--- config.mk ---
export PLATFORM = asap7
export DESIGN_NAME = windowed_reg_file
export DESIGN_NICKNAME = d
export VERILOG_FILES = /design/src/rtl/windowed_reg_file.sv
export SDC_FILE = /design/constraint.sdc
export NUM_CORES = 1
export LEC_CHECK = 0
export BUFFER_PORTS_ARGS = -buffer_cell BUFx3_ASAP7_75t_R
export CAP_MARGIN = 20
export CELL_PAD_IN_SITES_DETAIL_PLACEMENT = 2
export CELL_PAD_IN_SITES_GLOBAL_PLACEMENT = 2
export CORE_ASPECT_RATIO = 0.9
export CORE_MARGIN = 2
export CORE_UTILIZATION = 37
export CORNER = BC
export CTS_CLUSTER_DIAMETER = 10
export DETAILED_ROUTE_END_ITERATION = 10
export GPL_TIMING_DRIVEN = 0
export PLACE_DENSITY_LB_ADDON = 0.1
export SYNTH_ARGS = -nofsm -noshare
export SYNTH_HDL_FRONTEND = slang
export SYNTH_SLANG_ARGS = --single-unit
--- constraint.sdc ---
# times in ps, capacitances in fF
create_clock -name clk -period 500 [get_ports clk]
set_clock_uncertainty 15 [all_clocks]
set_input_delay 150 -clock clk [delete_from_list [all_inputs] [get_ports clk]]
set_output_delay 150 -clock clk [all_outputs]
set_load 2 [all_outputs]
--- src/rtl/windowed_reg_file.sv ---
// Windowed register file: overlapping register windows over a circular physical bank, spilling/filling the oldest window through a stream.
// Latency: reads are combinational from the current window; writes land on the rising edge; a spill or fill takes STRIDE accepted beats.
// Backpressure: spill_valid holds with stable spill_data until spill_ready; a fill advances only on fill_valid while fill_ready is high.
//
// Ports:
//   clk, rst                    clock, asynchronous active-high reset
//   reg_write, Rw, write_data   register write through the current window
//   Ri, Rj, read_data1/2        two combinational read ports
//   win_call, win_ret           advance / retreat the window pointer
//   cwp, busy                   current window pointer, spill/fill in progress
//   spill_valid/ready/data      outbound stream of the oldest resident window
//   fill_valid/ready/data       inbound stream restoring a spilled window
//   call_fault, ret_fault       one-cycle pulses on save-stack overflow/underflow
module windowed_reg_file #(
    parameter int DATA_W   = 16,
    parameter int NUM_WIN  = 4,
    parameter int WIN_REGS = 4,
    parameter int OVERLAP  = 2,
    parameter int SAVE_W   = 8,
    localparam int RA_W    = (WIN_REGS > 1) ? $clog2(WIN_REGS) : 1,
    localparam int CWP_W   = $clog2(NUM_WIN)
) (
    input  logic              clk,
    input  logic              rst,
    input  logic              reg_write,
    input  logic [RA_W-1:0]   Rw,
    input  logic [DATA_W-1:0] write_data,
    input  logic [RA_W-1:0]   Ri,
    input  logic [RA_W-1:0]   Rj,
    output logic [DATA_W-1:0] read_data1,
    output logic [DATA_W-1:0] read_data2,
    input  logic              win_call,
    input  logic              win_ret,
    output logic [CWP_W-1:0]  cwp,
    output logic              busy,
    output logic              spill_valid,
    input  logic              spill_ready,
    output logic [DATA_W-1:0] spill_data,
    input  logic              fill_valid,
    output logic              fill_ready,
    input  logic [DATA_W-1:0] fill_data,
    output logic              call_fault,
    output logic              ret_fault
);

    localparam int STRIDE = WIN_REGS - OVERLAP;
    localparam int PHYS   = NUM_WIN * STRIDE;
    localparam int PIDX_W = (PHYS > 1) ? $clog2(PHYS) : 1;
    localparam int BEAT_W = (STRIDE > 1) ? $clog2(STRIDE) : 1;

    localparam logic [CWP_W-1:0]  CWP_ONE   = CWP_W'(1);
    localparam logic [CWP_W-1:0]  RES_MAX   = CWP_W'(NUM_WIN - 1);
    localparam logic [SAVE_W-1:0] SAVE_ONE  = SAVE_W'(1);
    localparam logic [BEAT_W-1:0] BEAT_ONE  = BEAT_W'(1);
    localparam logic [BEAT_W-1:0] BEAT_LAST = BEAT_W'(STRIDE - 1);

    typedef enum logic [1:0] {IDLE = 2'd0, SPILL = 2'd1, FILL = 2'd2} state_t;

    state_t            state, state_nxt;
    logic [DATA_W-1:0] phys [PHYS];
    logic [CWP_W-1:0]  res;      // resident windows, 1..NUM_WIN-1
    logic [SAVE_W-1:0] saved;    // windows currently spilled out
    logic [BEAT_W-1:0] beat;

    // Window slot r of window w lives at (w*STRIDE + r) mod PHYS.
    function automatic logic [PIDX_W-1:0] pidx(input int win, input int r);
        return PIDX_W'((win * STRIDE + r) % PHYS);
    endfunction

    logic [CWP_W-1:0]  owp;        // oldest resident window (spill source)
    logic [CWP_W-1:0]  fill_win;   // window being restored
    logic [BEAT_W-1:0] fill_k;     // fill walks the slots in reverse spill order
    logic              do_call, do_ret, last_beat, spill_go, fill_go;

    assign owp       = cwp - res + CWP_ONE;
    assign fill_win  = cwp - CWP_ONE;
    assign fill_k    = BEAT_LAST - beat;
    assign last_beat = (beat == BEAT_LAST);
    // Simultaneous call and return cancel out.
    assign do_call   = (state == IDLE) && win_call && !win_ret;
    assign do_ret    = (state == IDLE) && win_ret && !win_call;
    assign spill_go  = (state == SPILL) && spill_ready;
    assign fill_go   = (state == FILL) && fill_valid;

    assign read_data1 = phys[pidx(int'(cwp), int'(Ri))];
    assign read_data2 = phys[pidx(int'(cwp), int'(Rj))];
    assign spill_data = phys[pidx(int'(owp), int'(beat))];

    // State register
    always_ff @(posedge clk or posedge rst) begin
        if (rst) state <= IDLE;
        else     state <= state_nxt;
    end

    // Next-state logic
    always_comb begin
        state_nxt = state;
        case (state)
            IDLE: begin
                if (do_call && (res == RES_MAX) && (saved != '1))
                    state_nxt = SPILL;
                else if (do_ret && (res == CWP_ONE) && (saved != '0))
                    state_nxt = FILL;
            end
            SPILL:   if (spill_go && last_beat) state_nxt = IDLE;
            FILL:    if (fill_go && last_beat)  state_nxt = IDLE;
            default: state_nxt = IDLE;
        endcase
    end

    // Output logic
    always_comb begin
        busy        = 1'b0;
        spill_valid = 1'b0;
        fill_ready  = 1'b0;
        case (state)
            SPILL: begin busy = 1'b1; spill_valid = 1'b1; end
            FILL:  begin busy = 1'b1; fill_ready  = 1'b1; end
            default: ;
        endcase
    end

    // Register bank, window bookkeeping and fault pulses
    always_ff @(posedge clk or posedge rst) begin
        if (rst) begin
            for (int i = 0; i < PHYS; i++) phys[i] <= '0;
            cwp        <= '0;
            res        <= CWP_ONE;
            saved      <= '0;
            beat       <= '0;
            call_fault <= 1'b0;
            ret_fault  <= 1'b0;
        end else begin
            call_fault <= 1'b0;
            ret_fault  <= 1'b0;
            case (state)
                IDLE: begin
                    // Write uses the window in effect before any call/return this edge.
                    if (reg_write) phys[pidx(int'(cwp), int'(Rw))] <= write_data;
                    if (do_call) begin
                        if (res != RES_MAX) begin
                            cwp <= cwp + CWP_ONE;
                            res <= res + CWP_ONE;
                        end else if (saved == '1) begin
                            call_fault <= 1'b1;
                        end
                    end
                    if (do_ret) begin
                        if (res != CWP_ONE) begin
                            cwp <= cwp - CWP_ONE;
                            res <= res - CWP_ONE;
                        end else if (saved == '0) begin
                            ret_fault <= 1'b1;
                        end
                    end
                end
                SPILL: begin
                    if (spill_go) begin
                        if (last_beat) begin
                            beat  <= '0;
                            cwp   <= cwp + CWP_ONE;
                            saved <= saved + SAVE_ONE;
                        end else begin
                            beat <= beat + BEAT_ONE;
                        end
                    end
                end
                FILL: begin
                    if (fill_go) begin
                        phys[pidx(int'(fill_win), int'(fill_k))] <= fill_data;
                        if (last_beat) begin
                            beat  <= '0;
                            cwp   <= cwp - CWP_ONE;
                            saved <= saved - SAVE_ONE;
                        end else begin
                            beat <= beat + BEAT_ONE;
                        end
                    end
                end
                default: ;
            endcase
        end
    end

endmodule

[After elaboration in Yosys (flattened, before gate mapping)]
Index checks and enable logic that the tools add are counted.
Storage, ports and cells
  bits in registers: 145
  bits of input ports: 45
  output and inout bits: 55
  logic and storage cells: 142
Cells by class
  $add $sub $neg: 15
  order comparisons: 7
  eq/ne operators: 16
  muxes and demuxes: 56
  bitwise logic cells: 5
  reductions and logical operators: 28
Operator list (count)
  $bwmux 128: 2
  $mux 128: 2
  $pmux 128 s2: 1
  $bmux 16 s3: 3
  $mux 16: 8
  $demux 16 s3: 2
  $mux 2: 16
  $mux 8: 4
  $ge 4x4->1 const B: 5
  $not 3->4: 5
  $pmux 8 s2: 1
  $logic_and 1x1->1: 14
  $mux 1: 14
  $ne 2x2->1 const B: 6
  $pmux 2 s3: 2
  $reduce_and 5->1: 2
  $add 3x2->3: 3
  $reduce_and 3->1: 3
  $add 8x1->8 const B: 1
  $eq 8x8->1 const B: 1
  $logic_not 8->1: 1
  $lt 4x1->1 const B: 2
  $ne 8x8->1 const B: 1
  $reduce_bool 8->1: 1
  other kinds (17): 27

[Depth between registers and ports, before layout]
Gate-level depths: netlist (run 1).
  depth after elaboration: 10
  gate-level depth with buffers: 11
  gate-level depth less buffers: 9

[Worst setup path before layout (run 1)]
Ideal clock, no wire load.
  path type: input to output
  from: input port Ri[1]
  to: output port read_data1[11]
  data arrival time: 283.1 ps
  data required time: 335.0 ps
  slack: 51.9 ps
  cell stages on the path: 7
  cell sequence: XNOR2x2 BUFx3 BUFx2 AND2x2 AO21x1 AO21x1 OA21x2
On the way
  cells in the longest elaborated chain, start to end: 5
RTL lines
  from (decl): line 28  | input logic [RA_W-1:0] Ri,
  $add 3x2->3: line 67  | return PIDX_W'((win * STRIDE + r) % PHYS);
  $not 3->4 (not written as such): line 85  | assign read_data1 = phys[pidx(int'(cwp), int'(Ri))];
  $bmux 16 s3: line 85
  $mux 16 (not written as such) (2 in a row): line 85
  to (decl): line 30  | output logic [DATA_W-1:0] read_data1,
No other way between the ends. The select of a mux whose other input is x is not followed.

[Worst setup path after layout (run 1)]
  from: input port Ri[1]
  to: output port read_data1[12]
The elaborated chain is that of the path after synthesis.

==> flow_summary.toml, run 1 <==
[synth]
yosysWarningCount = 1
ys_types = 34
synth-seq-cells = 145
synth_area_um2 = 171
synth_seq_area_share_pct = 32.1
avgSynthCellArea_um2 = 0.129
syn_inst = 1331

[route]
drc = 0
wl_per_cell_um = 4.01
m3_length_um = 3350
postRouteAntennaNets = 0
routed_via_density = 9.06
routed_wl_um = 7050
m4_length_um = 752
dr.pass1.iters = 4
drt_iter0_drc = 318
wl_m2_um = 2770
vias = 15900

[layout]
seq_area_um2 = 55.0
drive_gt1_share_pct = 35.4
diodes = 0
multiInputGateArea_um2 = 99.7
final_cell_mix = "AO22x1, OA211x2, NAND2x1"
final_common_cell = "AO22x1"
final_area_um2 = 198
fill_cells = 2941
fin_util_pct = 44.0
finalNetCount = 1642
area_delta_synth_final_pct = 16.0

[setup_path]
crit_type = "in -> out"
crit_top_cell = "BUFx3"
slowest_stage = "XNOR2x2"
cp-startpoint = "Ri[1]"
startpoint_type = "input port"
cp_slowest_stage_delay_ps = 28
worst-path-buf-inv = 4
crit_fanout = 10
crit_arrival_ps = 332
crit_chain = "BUFx3 > XNOR2x2 > BUFx3 > BUFx4f > AND2x2 > AO21x1 > AO21x1 > OA21x2 > BUFx3"
cp.required_ps = 335
r2r-start = "state[1]"
crit_path_end_kind = "output port"
cpLargestDelayFamily = "buffers and inverters"

[die]
io_pins = 100
initial_core_util_pct = 37.9
rows = 74
die_x_um = 26.7
core_area_um2 = 451
die-area_um2 = 651
die_h_um = 24.4

[cts]
clock_sinks = 145
cts_hold_buf = 0
cts_max_path_buffers = 2
insertion_delay_ps = 65
cts.reportedPaths.clkPinSlew_ps = 10
cts_tree = "built"
cts_buffers = 17
htreeDepth = 4
cts-root-buf = "BUFx8"

[timing]
fin_crit_sh_pct = 99.5
hold_slack_ps = 38.0
worst_slew_pin_slew_ps = 134
finalHoldViolCount = 0
slew_viol_final = 0
rsz0062_at_grt = "false"
relSlewSlack_pct = 58.2
setup_violations = 0
fin_crit_ps = 497
fmax_mhz = 2010
setup_ws_ps = 2.69

[min_path]
worstHoldStart = "phys[79]"
hold_path_class = "reg -> reg"

[power]
max-vdd-ir-drop_mv = 6.40
power.density_nw_per_um2 = 24900
p_leak_uw = 0.105
swShare_pct = 44.7
finalPower_uw = 4940
p_int_uw = 2730
p_clk_share_pct = 11.6
p_seq_share_pct = 17.7
p_switching_uw = 2210
pwr-share-comb_pct = 70.7

[grt]
grtUsageTotal_pct = 12.8
grt_pass1_vias = 13900
grt_start_max_net_pins = 51
grt-ovfl-total = 0
grt_first_pass_wirelength_um = 9610

[placed_design]
dpl_cell_area_um2 = 191
gp_congestion = 0.606
dp_slack_ps = -5.11
portBuffers = 99
dp_hpwl_um = 5320

[job]
cap_violations = 0

[status]
status = "finished, final reports clean"
sequential cells by signal, indices dropped and copies added (netlist names):
signal	flops
call_fault	1
beat	1
state	2
phys	128
cwp	2
ret_fault	1
res	2
saved	8
area by class of cell:
| type | count | share of cell area [%] |
|---|---|---|
| Clock buffer | 20 | 2.94 |
| Tie cell | 145 | 3.20 |
| Inverter | 152 | 3.44 |
| Buffer | 119 | 4.98 |
| Clock inverter | 12 | 0.507 |
| Multi-Input combinational cell | 914 | 50.2 |
| Tap cell | 148 | 2.17 |
| Timing Repair Buffer | 102 | 4.85 |
| Sequential cell | 145 | 27.7 |
per-stage QoR:
| step | TNS (ps) | instances |
|---|---|---|
| after global placement | -30.5 | 1722 |
| final | 0 | 1757 |
| after global routing | 0 | 1757 |
| after floorplan | 0 | 1475 |
| after detailed placement | -42.6 | 1725 |
| after CTS | 0 | 1757 |
worst paths after layout:
check,end,slack [ps],depth (start not counted)
setup / recovery,read_data1[12],3,9
hold / removal,phys[79],38,2
setup reg to reg,saved[6],226,11
hold reg to reg,phys[79],38,2
max in group asynchronous,phys[42],273,5
min in group asynchronous,phys[100],79,2
power by group through the flow:
stage | registers [µW] | logic (µW) | clock network, µW
final | 873 | 3490 | 572
after floorplan | 862 | 2490 | 0
after global placement | 879 | 3420 | 0
after global routing | 884 | 3590 | 594
after CTS | 873 | 3460 | 577
after detailed placement | 880 | 3440 | 0
cell families after synthesis:
family,count (synthesis),share of synthesized area [%]
other,1,0.0256
DFF,145,32.1
xor gates and xnor gates,27,2.53
adders and majority gates,1,0.119
and+or+nand+nor,305,15.9
buffers and inverters,271,9.61
AOI/OAI and AO/OA,581,39.7
worst register-to-register path: cells and delay by family (launching register included):
kind,cells,stage delay [ps]
flops,1,42
fa+ha+maj,1,24
buf+inv,5,70
xor+xnor,1,20
simple gates,3,70
compound gates,1,17
metal layers:
metal	share of wire, %	track usage, %	vias to the layer above
M1	-	-	5226
M2	39	30.0	9419
M3	48	25.5	1169
M4	11	3.63	100
M5	2.5	3.02	0
M6	0	0	0
M7	0	0	-
Yosys cell counts:
| cell type | number | share of area [%] |
|---|---|---|
| NAND2x1 | 149 | 7.6 |
| INVx5 | 2 | 0.12 |
| OR3x1 | 52 | 2.7 |
| OR5x1 | 1 | 0.068 |
| AO32x1 | 1 | 0.068 |
| BUFx3 | 11 | 0.56 |
| XOR2x2 | 5 | 0.47 |
| OAI21x1 | 9 | 0.61 |
| OA21x2 | 59 | 3.5 |
| AND5x1 | 2 | 0.14 |
| AO22x2 | 10 | 0.85 |
| FAx1 | 1 | 0.12 |
| OR4x1 | 1 | 0.060 |
| BUFx4f | 6 | 0.41 |
| AO21x1 | 100 | 5.1 |
| AO22x1 | 248 | 19 |
| AND4x1 | 14 | 0.84 |
| OR2x2 | 2 | 0.10 |
| AND2x2 | 56 | 2.9 |
| AND4x2 | 4 | 0.27 |
| AOI21x1 | 1 | 0.068 |
| XNOR2x2 | 22 | 2.1 |
| INVx2 | 2 | 0.068 |
| AND3x1 | 16 | 0.82 |
| BUFx6f | 5 | 0.43 |
| INVx1 | 148 | 3.8 |
| TIEHIx1 | 1 | 0.026 |
| BUFx12f | 1 | 0.15 |
| DFFASRHQNx1 | 145 | 32 |
| AND2x4 | 1 | 0.085 |
| OA222x2 | 1 | 0.10 |
| NOR2x1 | 7 | 0.36 |
| BUFx2 | 96 | 4.1 |
| OA211x2 | 152 | 10 |
timing repair:
action / CTS / global route
setup buffers: 0 / 0
resized for setup: 5 / 8
setup endpoints to repair: 17 / 20
(Power assumes the default switching activity.)
==> run 2: changes to the inputs <==
--- a/config.mk
+++ b/config.mk
@@ -5,12 +5,12 @@
 export SDC_FILE = /design/constraint.sdc
 export NUM_CORES = 1
 export LEC_CHECK = 0
+export ABC_AREA = 0
 export BUFFER_PORTS_ARGS = -buffer_cell BUFx3_ASAP7_75t_R
 export CAP_MARGIN = 20
 export CELL_PAD_IN_SITES_DETAIL_PLACEMENT = 2
 export CELL_PAD_IN_SITES_GLOBAL_PLACEMENT = 2
 export CORE_ASPECT_RATIO = 0.9
-export CORE_MARGIN = 2
 export CORE_UTILIZATION = 37
 export CORNER = BC
 export CTS_CLUSTER_DIAMETER = 10
==> run 2 against run 1 <==
First-iteration DRC count increased by 15%. Total power decreased by 0.21%. Final cell count increased by 0.11%. Global-route usage increased by 2.4 points. Highest routed layer unchanged.
==> flow_summary.toml, run 2 (synthesized netlist as in run 1, its figures left out) <==
[setup_path]
cp_slowest_stage_delay_ps = 36
crit_path_end_kind = "output port"
crit_chain = "BUFx3 > XOR2x2 > BUFx4f > BUFx3 > AO21x1 > AO21x1 > OA21x2 > BUFx3"
crit_top_cell = "BUFx3"
crit_arrival_ps = 334
crit_type = "in -> out"
crit_fanout = 10
cp.required_ps = 335
reg2reg_slack_ps = 226
startpoint_type = "input port"
slowest_stage = "XOR2x2"

[power]
max-vdd-ir-drop_mv = 5.76
p_leak_uw = 0.105
finalPower_uw = 4930
power.density_nw_per_um2 = 24800

[cts]
htreeDepth = 4
cts_max_path_buffers = 2
insertion_delay_ps = 65
cts.reportedPaths.clkPinSlew_ps = 10
clock_sinks = 145
cts_tree = "built"
cts-root-buf = "BUFx8"
cts_buffers = 17
postCtsSetupRepairBufs = 0

[layout]
fill_cells = 2945
area_delta_synth_final_pct = 16.0
largest_register_ffs = 128
final_common_cell = "AO22x1"
diodes = 0
finalNetCount = 1642
drive_gt1_share_pct = 35.4
final_area_um2 = 198
top_regs = "phys (128), saved (8)"
final_cell_mix = "AO22x1, OA211x2, NAND2x1"
top_register = "phys"

[die]
rows = 75
initial_core_util_pct = 37.3
io_pins = 100
core_area_um2 = 458
die_x_um = 24.7
die-area_um2 = 553
die_h_um = 22.4

[route]
dr.pass1.iters = 4
drt_iter0_drc = 365
routed_via_density = 9.14
routed_wl_um = 7070
postRouteAntennaNets = 0
vias = 16100
wl_per_cell_um = 4.02
drc = 0

[timing]
finalHoldViolCount = 0
slew_viol_final = 0
worst_slew_pin_slew_ps = 112
fin_crit_ps = 499
fin_crit_sh_pct = 99.8
rsz0062_at_grt = "false"
relSlewSlack_pct = 64.9
fmax_mhz = 2000
setup_violations = 0

[placed_design]
dp_hpwl_um = 5260
gp_congestion = 0.599
portBuffers = 99
dpl_cell_area_um2 = 191

[job]
cap_violations = 0

[min_path]
hold_path_class = "reg -> reg"

[grt]
grt_start_max_net_pins = 43
grt-ovfl-total = 0
grtUsageTotal_pct = 15.2
grt_first_pass_wirelength_um = 9690
grt_pass1_vias = 13900

[status]
status = "finished, final reports clean"
## run 2: cell count changes in the layout (fill, tap and decap cells not counted), moves of 2 or more
| cell | change |
|---|---|
| BUFx2 | +3 |
| BUFx3 | -2 |
| BUFx8 | -2 |
| INVx4 | +2 |
## run 2: area by class of cell
cell class | count | area [µm²] | area share [%]
Buffer | 119 | 9.89 | 4.98
Clock buffer | 20 | 5.79 | 2.92
Clock inverter | 12 | 1.01 | 0.507
Inverter | 152 | 6.82 | 3.44
Multi-Input combinational cell | 914 | 99.7 | 50.2
Sequential cell | 145 | 55.0 | 27.7
Tap cell | 150 | 4.37 | 2.20
Tie cell | 145 | 6.34 | 3.20
Timing Repair Buffer | 102 | 9.62 | 4.85
## run 2: final timing paths
path / startpoint / end / cells after the start
min: phys[68] / phys[68] / 2
min in group asynchronous: rst / phys[99] / 2
min reg2reg: phys[68] / phys[68] / 2
max in group asynchronous: rst / phys[11] / 4
max: Rj[1] / read_data2[6] / 8
max reg2reg: state[1] / saved[6] / 11
## run 2: per-layer routing
metal	global-route usage, %	up-vias	routed length (µm)
M3	30.7	1238	3410
M7	0	-	0
M2	36.0	9498	2760
M4	3.82	113	713
M1	-	5226	-
M6	0	0	0
M5	3.48	0	187
## run 2: power breakdown
| part | internal [µW] | leakage, µW | switching, µW | total, µW |
|---|---|---|---|---|
| combinational | 1680 | 0.0819 | 1810 | 3490 |
| sequential | 705 | 0.0164 | 167 | 872 |
| clock | 345 | 0.00653 | 227 | 572 |
| total | 2730 | 0.105 | 2200 | 4930 |
## run 2: repair_timing
item	CTS	global route
gates resized for setup	5	7
setup endpoints to repair	20	18
hold buffers	0	0
## run 2: stage by stage
step                      hold slack [ps]  instances  setup slack, ps  utilization (%)  setup TNS, ps
after floorplan                      33.5       1475             51.9                -              0
after global placement               36.7       1724            -8.38             41.6           -114
after detailed placement             36.8       1727            -11.1             41.8           -138
after CTS                            37.3       1759            0.340             43.3              0
after global routing                 40.0       1759           0.0173             43.3              0
final                                38.1       1759            0.784             43.3              0
## run 2: critical path, delay by kind of cell
family | cells | cell delay [ps]
compound gates | 3 | 59
xor+xnor | 1 | 36
buf+inv | 4 | 76
==> run 3: changes to the inputs <==
==> constraint.sdc (replaced) <==
# times in ps, capacitances in fF
create_clock -name clk -period 500 [get_ports clk]
set_clock_uncertainty 15 [all_clocks]
set_input_delay 50 -clock clk [delete_from_list [all_inputs] [get_ports clk]]
set_output_delay 50 -clock clk [all_outputs]
set_load 2 [all_outputs]
==> run 3 against run 2 <==
Hold slack worse by 35 ps. Register-to-register slack hardly changed. Maximum frequency is 31% higher. Highest routed layer unchanged. Utilization is 0.30 points higher. Routed wire length is 0.13% lower. Sequential share of layout area is 0.19 points lower. Critical path depth stayed put.
==> flow_summary.toml, run 3 (synthesized netlist as in run 1, its figures left out) <==
[route]
vias = 16200
routed_via_density = 9.13
dr.pass1.iters = 4
drt_iter0_drc = 287
routed_wl_um = 7060
drc = 0
wl_per_cell_um = 3.98
postRouteAntennaNets = 0

[layout]
final_cell_mix = "AO22x1, OA211x2, NAND2x1"
final_area_um2 = 200
drive_gt1_share_pct = 35.9
diodes = 0
largest_register_ffs = 128
area_delta_synth_final_pct = 16.8
instances_no_fill = 1772
top_register = "phys"
finalNetCount = 1656
final_common_cell = "AO22x1"
top_regs = "phys (128), saved (8)"
fill_cells = 2953

[power]
p_switching_uw = 2190
p_int_uw = 2780
p_leak_uw = 0.106
p_clk_share_pct = 12.4
p_seq_share_pct = 17.6
swShare_pct = 44.1
max-vdd-ir-drop_mv = 5.65
power.density_nw_per_um2 = 24900
pwr-share-comb_pct = 70.0

[timing]
setup_violations = 0
fin_crit_sh_pct = 76.4
fmax_mhz = 2620
rsz0062_at_grt = "false"
fin_crit_ps = 382
hold_slack_ps = 2.81
worst_slew_pin_slew_ps = 136
finalHoldViolCount = 0
slew_viol_final = 0
relSlewSlack_pct = 57.4

[placed_design]
dp_hpwl_um = 5230
portBuffers = 99
gp_congestion = 0.602
dpl_cell_area_um2 = 191
dp.cells = 1727

[setup_path]
startpoint_type = "flop"
cp.required_ps = 435
crit_arrival_ps = 317
crit_fanout = 10
crit_path_end_kind = "output port"
crit_type = "reg -> out"

[cts]
clock_sinks = 145
htreeDepth = 4
cts-root-buf = "BUFx8"
cts.reportedPaths.clkPinSlew_ps = 11
cts_tree = "built"
cts.repair.resized = 0
postCtsSetupRepairBufs = 0
cts_max_path_buffers = 2
insertion_delay_ps = 66
cts_hold_buf = 7
cts_buffers = 17

[grt]
grtUsageTotal_pct = 15.2
grt_pass1_vias = 14100
grt_start_max_net_pins = 47
grt-ovfl-total = 0
grt_first_pass_wirelength_um = 9680

[status]
status = "finished, final reports clean"

[die]
core_area_um2 = 458
die_x_um = 24.7
die_h_um = 22.4
die-area_um2 = 553
rows = 75
io_pins = 100
initial_core_util_pct = 37.3

[min_path]
hold_path_class = "in -> reg"

[job]
cap_violations = 0
==> run 3: final timing paths <==
kind | startpoint | endpoint | slack [ps] | depth (start not counted)
max | cwp[0] | spill_data[10] | 118 | 8
min | write_data[13] | phys[29] | 3 | 3
max reg2reg | state[1] | saved[6] | 227 | 11
min reg2reg | phys[79] | phys[79] | 37 | 2
max in group asynchronous | rst | res[0] | 362 | 6
min in group asynchronous | rst | phys[83] | 16 | 5
==> run 3: cell type report <==
type                            count  area, µm²  area share, %
Sequential cell                   145       55.0           27.5
Clock buffer                       25       6.90           3.45
Buffer                            119       9.65           4.83
Tie cell                          145       6.34           3.17
Inverter                          152       6.82           3.41
Multi-Input combinational cell    914       99.7           49.9
Clock inverter                      6      0.481          0.241
Timing Repair Buffer              116       10.6           5.33
Tap cell                          150       4.37           2.19
==> run 3: worst max-delay path: stages (launching register included) <==
cell and delay (ps):
DFFASRHQNx1 41, BUFx4f 20, XNOR2x2 32, BUFx3 24
BUFx2 30, OA211x2 31, OR3x1 26, OA21x2 17
BUFx3 15
==> run 3: stage by stage <==
step           util [%]  setup WS (ps)  setup TNS (ps)  total power [µW]
3_3_place_gp       41.6          -95.5           -95.5              4280
3_5_place_dp       41.8            190               0              4310
5_1_grt            43.6            112               0              5090
6_report           43.6            118               0              4970
4_1_cts            43.5            123               0              4930
2_1_floorplan         -           58.2               0              3360
==> run 3: per-layer routing <==
| metal | vias up | global-route usage [%] | wire (µm) | share of wire, % |
|---|---|---|---|---|
| M1 | 5253 | - | - | - |
| M2 | 9629 | 35.5 | 2780 | 39 |
| M3 | 1193 | 31.0 | 3440 | 49 |
| M4 | 108 | 3.83 | 671 | 9.5 |
| M5 | 0 | 3.52 | 166 | 2.4 |
| M6 | 0 | 0 | 0 | 0 |
| M7 | - | 0 | 0 | 0 |
==> run 3: power by group through the flow <==
stage | Sequential, µW | Combinational, µW | Clock (µW)
3_3_place_gp | 882 | 3400 | 0
5_1_grt | 884 | 3570 | 637
3_5_place_dp | 880 | 3430 | 0
6_report | 872 | 3480 | 618
4_1_cts | 872 | 3440 | 620
2_1_floorplan | 865 | 2490 | 0
